==> src/rtl/npu_sram_reader.sv <==
// Burst reader: streams length words from a 1-cycle-latency SRAM port into a
// small output FIFO, throttling reads so every returning word always has a free slot.
module npu_sram_reader #(
  parameter int unsigned ADDR_W     = 12,
  parameter int unsigned DATA_W     = 16,
  parameter int unsigned FIFO_DEPTH = 4
) (
  input  logic                  clk,
  input  logic                  reset,
  input  logic                  start,
  input  logic [ADDR_W-1:0]     base_addr,
  input  logic [ADDR_W:0]       length,
  output logic                  busy,
  output logic                  done,
  output logic [ADDR_W-1:0]     sram_address,
  output logic                  sram_chipselect,
  output logic                  sram_write,
  output logic [DATA_W/8-1:0]   sram_byteenable,
  output logic                  sram_clken,
  input  logic [DATA_W-1:0]     sram_readdata,
  output logic [DATA_W-1:0]     out_data,
  output logic                  out_valid,
  input  logic                  out_ready,
  output logic                  out_last
);

  localparam int unsigned PTR_W = $clog2(FIFO_DEPTH);
  localparam int unsigned CNT_W = $clog2(FIFO_DEPTH + 1);
  localparam int unsigned LEN_W = ADDR_W + 1;

  typedef enum logic [1:0] {
    S_IDLE  = 2'd0,
    S_READ  = 2'd1,
    S_DRAIN = 2'd2
  } state_t;

  state_t              state_q, state_d;
  logic [ADDR_W-1:0]   addr_q, addr_d;
  logic [LEN_W-1:0]    issue_rem_q, issue_rem_d;
  logic [LEN_W-1:0]    out_rem_q, out_rem_d;
  logic [CNT_W-1:0]    cnt_q, cnt_d;
  logic [PTR_W-1:0]    wr_ptr_q, wr_ptr_d;
  logic [PTR_W-1:0]    rd_ptr_q, rd_ptr_d;
  logic [DATA_W-1:0]   mem_q [FIFO_DEPTH];
  logic [DATA_W-1:0]   data_q, data_d;
  logic                cs_q, cs_d;
  logic                inflight_q;
  logic                busy_q, busy_d;
  logic                done_q, done_d;
  logic                valid_q, valid_d;
  logic                last_q, last_d;
  logic                push, pop, last_pop;

  // Next-state, counters, FIFO bookkeeping and registered-output decisions
  always_comb begin
    state_d     = state_q;
    addr_d      = addr_q;
    issue_rem_d = issue_rem_q;
    out_rem_d   = out_rem_q;
    done_d      = 1'b0;
    push        = inflight_q;
    pop         = valid_q & out_ready;
    last_pop    = pop & last_q;

    if (pop) begin
      out_rem_d = out_rem_q - LEN_W'(1);
    end

    unique case (state_q)
      S_IDLE: begin
        if (start) begin
          if (length != '0) begin
            state_d     = S_READ;
            addr_d      = base_addr;
            issue_rem_d = length;
            out_rem_d   = length;
          end else begin
            done_d = 1'b1;
          end
        end
      end
      S_READ: begin
        if (cs_q) begin
          addr_d      = addr_q + ADDR_W'(1);
          issue_rem_d = issue_rem_q - LEN_W'(1);
          if (issue_rem_q == LEN_W'(1)) begin
            state_d = S_DRAIN;
          end
        end
      end
      S_DRAIN: begin
        if (last_pop) begin
          state_d = S_IDLE;
          done_d  = 1'b1;
        end
      end
      default: state_d = S_IDLE;
    endcase

    cnt_d    = cnt_q + CNT_W'(push) - CNT_W'(pop);
    wr_ptr_d = push ? wr_ptr_q + PTR_W'(1) : wr_ptr_q;
    rd_ptr_d = pop  ? rd_ptr_q + PTR_W'(1) : rd_ptr_q;
    valid_d  = (cnt_d != '0);
    last_d   = valid_d && (out_rem_d == LEN_W'(1));
    // A word pushed into an otherwise-empty FIFO lands directly at the head
    data_d   = (push && (wr_ptr_q == rd_ptr_d)) ? sram_readdata : mem_q[rd_ptr_d];
    // Next cycle's occupancy is cnt_d plus the read issued this cycle
    cs_d     = (state_d == S_READ) && (issue_rem_d != '0) &&
               ((32'(cnt_d) + 32'(cs_q)) < FIFO_DEPTH);
    busy_d   = (state_d != S_IDLE);
  end

  always_ff @(posedge clk) begin
    if (reset) begin
      state_q     <= S_IDLE;
      addr_q      <= '0;
      issue_rem_q <= '0;
      out_rem_q   <= '0;
      cnt_q       <= '0;
      wr_ptr_q    <= '0;
      rd_ptr_q    <= '0;
      data_q      <= '0;
      cs_q        <= 1'b0;
      inflight_q  <= 1'b0;
      busy_q      <= 1'b0;
      done_q      <= 1'b0;
      valid_q     <= 1'b0;
      last_q      <= 1'b0;
    end else begin
      state_q     <= state_d;
      addr_q      <= addr_d;
      issue_rem_q <= issue_rem_d;
      out_rem_q   <= out_rem_d;
      cnt_q       <= cnt_d;
      wr_ptr_q    <= wr_ptr_d;
      rd_ptr_q    <= rd_ptr_d;
      data_q      <= data_d;
      cs_q        <= cs_d;
      inflight_q  <= cs_q;
      busy_q      <= busy_d;
      done_q      <= done_d;
      valid_q     <= valid_d;
      last_q      <= last_d;
    end
  end

  // FIFO storage needs no reset; occupancy is tracked by cnt_q
  always_ff @(posedge clk) begin
    if (push) begin
      mem_q[wr_ptr_q] <= sram_readdata;
    end
  end

  assign busy            = busy_q;
  assign done            = done_q;
  assign sram_address    = addr_q;
  assign sram_chipselect = cs_q;
  assign sram_write      = 1'b0;
  assign sram_byteenable = '1;
  assign sram_clken      = 1'b1;
  assign out_data        = data_q;
  assign out_valid       = valid_q;
  assign out_last        = last_q;

endmodule
==> config.mk <==
export PLATFORM = asap7
export DESIGN_NAME = npu_sram_reader
export DESIGN_NICKNAME = d
export VERILOG_FILES = /design/src/rtl/npu_sram_reader.sv
export SDC_FILE = /design/constraint.sdc
export NUM_CORES = 1
export LEC_CHECK = 0
export ABC_AREA = 0
export CORE_MARGIN = 1
export CORE_UTILIZATION = 45
export CORNER = BC
export CTS_CLUSTER_DIAMETER = 15
export DETAILED_ROUTE_END_ITERATION = 7
export DONT_BUFFER_PORTS = 1
export GPL_TIMING_DRIVEN = 0
export SLEW_MARGIN = 15
export SYNTH_ARGS = -nofsm -noshare
export SYNTH_HDL_FRONTEND = slang
export SYNTH_SLANG_ARGS = --single-unit
==> constraint.sdc <==
# times in ps, capacitances in fF
create_clock -name clk -period 270 [get_ports clk]
set_input_delay 54 -clock clk [delete_from_list [all_inputs] [get_ports clk]]
set_output_delay 54 -clock clk [all_outputs]
set_load 1 [all_outputs]
==> results of run 1 <==
## cell usage after synthesis, types with 6 or more instances
cell type,count,area share
DFFHQNx1,133,0.39
INVx1,87,0.038
AO21x1,81,0.071
NOR2x1,74,0.065
NAND2x1,69,0.061
OA211x2,55,0.065
BUFx2,38,0.028
OA21x2,37,0.038
OR3x1,29,0.026
AND3x1,26,0.023
AND2x2,22,0.019
AND4x1,14,0.014
XNOR2x2,14,0.023
AOI21x1,11,0.013
OAI21x1,10,0.012
XOR2x2,10,0.016
OR4x1,9,0.0092
AOI22x1,6,0.0088
## final cells by class
class / instances / area [sq um] / share of cell area
tie: 4 / 0.1750 / 0.001572
timing repair buffer: 34 / 2.479 / 0.02227
tap: 108 / 3.149 / 0.02829
multi-input combinational: 513 / 52.69 / 0.4734
buffer: 47 / 3.878 / 0.03484
clock buffer: 25 / 5.613 / 0.05043
clock inverter: 6 / 0.5395 / 0.004847
sequential: 133 / 38.78 / 0.3484
inverter: 90 / 3.995 / 0.03589
## logic make-up (layout without fill, tap and decap cells)
logic type	count (synthesis)	count (layout)	share of synthesized area
simple gates	271	271	0.2576
buf+inv	137	202	0.07918
flops	133	133	0.3900
xor+xnor	25	25	0.04047
other cells	2	4	0.0008798
compound gates	217	217	0.2318
## worst register-to-register path: cells and delay by family (launching register included)
family | cells | stage delay, ps
flops | 1 | 48
compound gates | 1 | 12
simple gates | 5 | 149
xor+xnor | 1 | 28
## metal layers
layer / vias to the layer above / wire length [microns] / track usage
M1: 2773 / - / -
M2: 3929 / 860 / 0.2086
M3: 416 / 1165 / 0.2096
M4: 64 / 201 / 0.02923
M5: 2 / 62 / 0.02396
M6: 0 / 0 / 0
M7: - / 0 / 0
## state kept, by name, indices dropped and copies added, names as in the netlist
| register | count |
|---|---|
| sram_chipselect | 1 |
| cnt_q | 3 |
| out_data | 16 |
| out_last | 1 |
| issue_rem_q | 13 |
| sram_address | 12 |
| wr_ptr_q | 2 |
| rd_ptr_q | 2 |
| inflight_q | 1 |
| done | 1 |
| out_rem_q | 13 |
| busy | 1 |
| mem_q | 64 |
| state_q | 2 |
| out_valid | 1 |
## path summary, 6_finish.rpt
kind | slack (ps) | endpoint
worst min register to register | 46 | sram_address[11]
worst max-delay path | 23 | out_last
worst max register to register | 23 | out_last
worst min-delay path | 5 | out_data[15]
## power groups by stage
stage          registers (W)  logic, W  clock network [W]
4_1_cts              0.00117   0.00103           0.000933
6_report             0.00117   0.00103           0.000926
3_5_place_dp         0.00119   0.00101                  0
2_1_floorplan        0.00118  0.000917                  0
5_1_grt              0.00118   0.00108           0.000957
3_3_place_gp         0.00119   0.00101                  0
## through the flow
stage,cells,total power (W)
3_3_place_gp,895,0.002194
3_5_place_dp,895,0.002203
5_1_grt,960,0.003212
6_report,960,0.003129
2_1_floorplan,787,0.002095
4_1_cts,948,0.003130
==> impl_metrics.env, run 1 <==
export IMPL_power_internal_w=0.002210
export IMPL_vdd_ir_drop_max_mv=7.208
export IMPL_antenna_left=0
export IMPL_status="finished, final reports clean"
export IMPL_cts_sinks=133
export IMPL_final_max_slew_violation_count=0
export IMPL_cts_tree="done"
export IMPL_switching_share=0.2938
export IMPL_initial_core_util=0.4609
export IMPL_final_cell_mix="133 x DFFHQNx1, 87 x INVx1, 81 x AO21x1, 74 x NOR2x1, 72 x BUFx2"
export IMPL_max_freq_mhz=4042
export IMPL_slew_headroom=0.8237
export IMPL_synth_cell_types=49
export IMPL_critPathMaxStageDelay_ps=48
export IMPL_start_kind="flip-flop"
export IMPL_setup_viol=0
export IMPL_hold_start="sram_readdata[15]"
export IMPL_vias=7184
export IMPL_worstPathRequired_ps=322
export IMPL_syn_cell_area_sq_um=99.44
export IMPL_path_clk_slew_ps=13
export IMPL_path_buf_inv=0
export IMPL_fin_worst_skew_ps=4.752
export IMPL_post_cts_resized=0
export IMPL_antenna_cells=0
export IMPL_reg2reg_depth=7
export IMPL_period_share=0.9163
export IMPL_powerDensity_mw_per_mm2=28120
export IMPL_grt_max_degree=17
export IMPL_postCtsSetupBuffers=0
export IMPL_fin_nets=885
export IMPL_dpl_instance_area_sq_um=102.7
export IMPL_setup_ws_ps=22.61
export IMPL_yosysWarnings=1
export IMPL_syn_avg_cell_area_sq_um=0.1267
export IMPL_syn_to_final_growth_pct=11.94
export IMPL_grt_overflow_total=0
export IMPL_worstSetupEndpointType="flip-flop"
export IMPL_clockRootBuffer="BUFx4"
export IMPL_insertion_delay_ps=63
export IMPL_post_route_drc_count=0
export IMPL_core_sq_um=215.7
export IMPL_final_setup_tns_ps=0
export IMPL_viasPerCell=7.483
export IMPL_async_flop_share=0
export IMPL_rsz0062_at_grt="no"
export IMPL_gp_congestion=0.5643
export IMPL_path_depth=7
export IMPL_dp_hpwl_mm=1.620
export IMPL_routed_wl_mm=2.291
export IMPL_critPathKind="flip-flop to flip-flop"
export IMPL_dp_slack_ps=14.63
export IMPL_seq_power_share=0.373
export IMPL_cts_buffers=17
export IMPL_crit_arrival_ps=299
export IMPL_share_comb_of_total_power=0.331
export IMPL_num_rows=54
export IMPL_fillers=1047
export IMPL_r2r_start="out_rem_q[2]"
export IMPL_cp_startpoint="out_rem_q[2]"
export IMPL_die_y_microns=16.86
export IMPL_grt_pass1_vias=6651
export IMPL_firstDrtPassIters=4
export IMPL_drive_gt1_frac=0.3251
export IMPL_wl_per_cell_microns=2.386
export IMPL_synthCells=785
export IMPL_worst_path_max_fanout=6
export IMPL_leakage_nw=73.15
export IMPL_first_iter_violations=170
export IMPL_die_width_microns=16.86
export IMPL_io_pins=82
export IMPL_hold_depth=1
export IMPL_stdcell_area_sq_um=111.3
export IMPL_hold_viol_final=0
export IMPL_synth_main_ff_cell="DFFHQNx1"
export IMPL_grt_first_pass_wirelength_mm=3.463
export IMPL_crit_chain="AND3x1, AND5x2, AND4x1, XNOR2x2, AOI21x1, AND4x1, AND5x2"
export IMPL_final_common_cell="DFFHQNx1"
export IMPL_port_buffers=0
export IMPL_synth_seq_area_share=0.3900
export IMPL_utilization=0.5160
export IMPL_p_switching_w=0.0009193
export IMPL_cp_slowest_cell="DFFHQNx1"
export IMPL_hold_ws_ps=4.670
export IMPL_htree_levels=4
export IMPL_clk_path_buf_depth=2
export IMPL_min_path_type="primary input to flip-flop"
export IMPL_dieArea_sq_um=284.4
export IMPL_grtUsageTotal=0.09748
export IMPL_max_slew_worst_pin_slew_ps=56.41
export IMPL_min_period_ps=247.4
export IMPL_clkPwrFrac=0.296
export IMPL_drv_cap=0
export IMPL_synth_seq_cells=133
export IMPL_crit_family="simple AND/OR/NAND/NOR gates"
export IMPL_postCtsHoldBufs=22
No activity file was read; power rests on OpenSTA's default activity.
==> run 2: changes to the inputs <==
--- a/config.mk
+++ b/config.mk
@@ -6,13 +6,15 @@
 export NUM_CORES = 1
 export LEC_CHECK = 0
 export ABC_AREA = 0
+export ABC_CLOCK_PERIOD_IN_PS = 270
+export BUFFER_PORTS_ARGS = -buffer_cell BUFx2_ASAP7_75t_R
 export CORE_MARGIN = 1
 export CORE_UTILIZATION = 45
 export CORNER = BC
 export CTS_CLUSTER_DIAMETER = 15
 export DETAILED_ROUTE_END_ITERATION = 7
-export DONT_BUFFER_PORTS = 1
 export GPL_TIMING_DRIVEN = 0
+export PLACE_DENSITY = 0.69
 export SLEW_MARGIN = 15
 export SYNTH_ARGS = -nofsm -noshare
 export SYNTH_HDL_FRONTEND = slang
==> run 2 against run 1 <==
Compared with the run above:
- core utilization rose by 1.8 points
- power grew 0.94%
- die area unchanged
- global-route usage decreased by 0.37 points
- maximum frequency fell by 0.32%
- clock power fell by 3.1%
==> impl_metrics.env, run 2 (synthesis results as in run 1) <==
export IMPL_vias=7140
export IMPL_worstSetupEndpointType="flip-flop"
export IMPL_postCtsHoldBufs=0
export IMPL_viasPerCell=7.112
export IMPL_fillers=1147
export IMPL_wl_m3_mm=1.035
export IMPL_r2r_slack_ps=22
export IMPL_grt_overflow_total=0
export IMPL_grtUsagem2=0.2246
export IMPL_final_common_cell="DFFHQNx1"
export IMPL_antenna_cells=0
export IMPL_postCtsSetupBuffers=0
export IMPL_p_switching_w=0.0009915
export IMPL_vdd_ir_drop_max_mv=8.178
export IMPL_start_kind="flip-flop"
export IMPL_min_period_ps=248.2
export IMPL_fin_worst_skew_ps=5.443
export IMPL_crit_arrival_ps=302
export IMPL_clk_path_buf_depth=2
export IMPL_final_cell_mix="133 x DFFHQNx1, 115 x BUFx2, 87 x INVx1, 81 x AO21x1, 74 x NOR2x1"
export IMPL_post_cts_resized=0
export IMPL_die_width_microns=16.86
export IMPL_die_y_microns=16.86
export IMPL_busiest_layer="M2"
export IMPL_grt_first_pass_wirelength_mm=3.357
export IMPL_htree_levels=4
export IMPL_setup_ws_ps=21.81
export IMPL_largest_register="mem_q"
export IMPL_initial_core_util=0.4609
export IMPL_critPathMaxStageDelay_ps=48
export IMPL_grtUsageTotal=0.09380
export IMPL_m3_usage=0.1827
export IMPL_clkPwrFrac=0.284
export IMPL_crit_family="simple AND/OR/NAND/NOR gates"
export IMPL_hold_ws_ps=7.770
export IMPL_grt_max_degree=17
export IMPL_slew_headroom=0.8233
export IMPL_utilization=0.5341
export IMPL_rsz0062_at_grt="no"
export IMPL_clockRootBuffer="BUFx4"
export IMPL_cp_slowest_cell="DFFHQNx1"
export IMPL_cts_tree="done"
export IMPL_placed_cells=972
export IMPL_dp_hpwl_mm=1.545
export IMPL_port_buffers=77
export IMPL_dieArea_sq_um=284.4
export IMPL_num_rows=54
export IMPL_max_slew_worst_pin_slew_ps=56.54
export IMPL_wl_per_cell_microns=2.160
export IMPL_first_iter_violations=138
export IMPL_finalNonFillerCells=1004
export IMPL_seq_power_share=0.368
export IMPL_fin_nets=928
export IMPL_insertion_delay_ps=64
export IMPL_path_clk_slew_ps=15
export IMPL_grt_pass1_vias=6605
export IMPL_final_max_slew_violation_count=0
export IMPL_io_pins=82
export IMPL_min_path_type="primary input to flip-flop"
export IMPL_hold_viol_final=0
export IMPL_cts_buffers=17
export IMPL_switching_share=0.3139
export IMPL_cts_sinks=133
export IMPL_core_sq_um=215.7
export IMPL_powerDensity_mw_per_mm2=27420
export IMPL_crit_chain="AND3x1, AND5x2, AND4x1, XNOR2x2, AOI21x1, AND4x1, AND5x2"
export IMPL_firstDrtPassIters=4
export IMPL_routed_wl_mm=2.169
export IMPL_worstPathRequired_ps=324
export IMPL_syn_to_final_growth_pct=15.86
export IMPL_dr_wl_m4_microns=174
export IMPL_share_comb_of_total_power=0.348
export IMPL_max_freq_mhz=4029
export IMPL_final_setup_tns_ps=0
export IMPL_leakage_nw=75.00
export IMPL_drv_cap=0
export IMPL_post_route_drc_count=0
export IMPL_setup_viol=0
export IMPL_critPathKind="flip-flop to flip-flop"
export IMPL_gp_congestion=0.5617
export IMPL_use_m4=0.02604
export IMPL_period_share=0.9192
export IMPL_antenna_left=0
export IMPL_status="finished, final reports clean"
export IMPL_path_buf_inv=0
export IMPL_dp_slack_ps=-11.71
export IMPL_largest_register_ffs=64
export IMPL_power_internal_w=0.002167
export IMPL_drive_gt1_frac=0.3583
export IMPL_wl_m2_microns=904
export IMPL_worst_path_max_fanout=6
==> run 2: cell count changes in the layout (fill, tap and decap cells not counted) <==
cell          change
BUFx4f            -2
INVx8             +2
BUFx2            +43
CKINVDCx5p33      +2
INVx5             -2
CKINVDCx6p67      +2
INVx3             -1
BUFx12            -2
CKINVDCx8         +1
BUFx24            -1
INVx6             +2
==> run 2: power groups by stage <==
stage	clock network [W]	registers [W]	logic [W]
2_1_floorplan	0	0.00118	0.000917
3_3_place_gp	0	0.00119	0.00109
3_5_place_dp	0	0.00119	0.00109
4_1_cts	0.000902	0.00116	0.00110
5_1_grt	0.000927	0.00117	0.00115
6_report	0.000897	0.00116	0.00110
==> run 2: worst register-to-register path: stages, from the launching register on <==
cell and delay [ps]:
DFFHQNx1 48, AND3x1 24, AND5x2 36, AND4x1 34
XNOR2x2 28, AOI21x1 11, AND4x1 26, AND5x2 30
==> run 2: final cells by class <==
cell class                 count  area [sq um]  area share
sequential                   133         38.78      0.3366
clock inverter                12         2.449     0.02126
buffer                        47         3.878     0.03366
timing repair buffer          77         5.613     0.04872
multi-input combinational    513         52.69      0.4574
clock buffer                  20         4.476     0.03885
tap                          108         3.149     0.02733
tie                            4        0.1750    0.001519
inverter                      90         3.995     0.03467
==> run 2: metrics by stage <==
step / total power [W] / area, sq um
final: 0.003159 / 115.2
after global routing: 0.003247 / 115.2
after CTS: 0.003166 / 115.2
after detailed placement: 0.002283 / 108.3
after global placement: 0.002280 / 108.3
after floorplan: 0.002095 / 99.52
==> run 2: per-layer routing <==
| metal | vias to the layer above | share of wire |
|---|---|---|
| M1 | 2860 | - |
| M2 | 3864 | 0.42 |
| M3 | 352 | 0.48 |
| M4 | 64 | 0.080 |
| M5 | 0 | 0.025 |
| M6 | 0 | 0 |
| M7 | - | 0 |
==> run 2: worst paths after layout <==
check	from	endpoint	depth (start not counted)
min	sram_readdata[1]	mem_q[0][1]	2
max reg2reg	out_rem_q[2]	out_last	7
min reg2reg	sram_address[11]	sram_address[11]	1
max	out_rem_q[2]	out_last	7
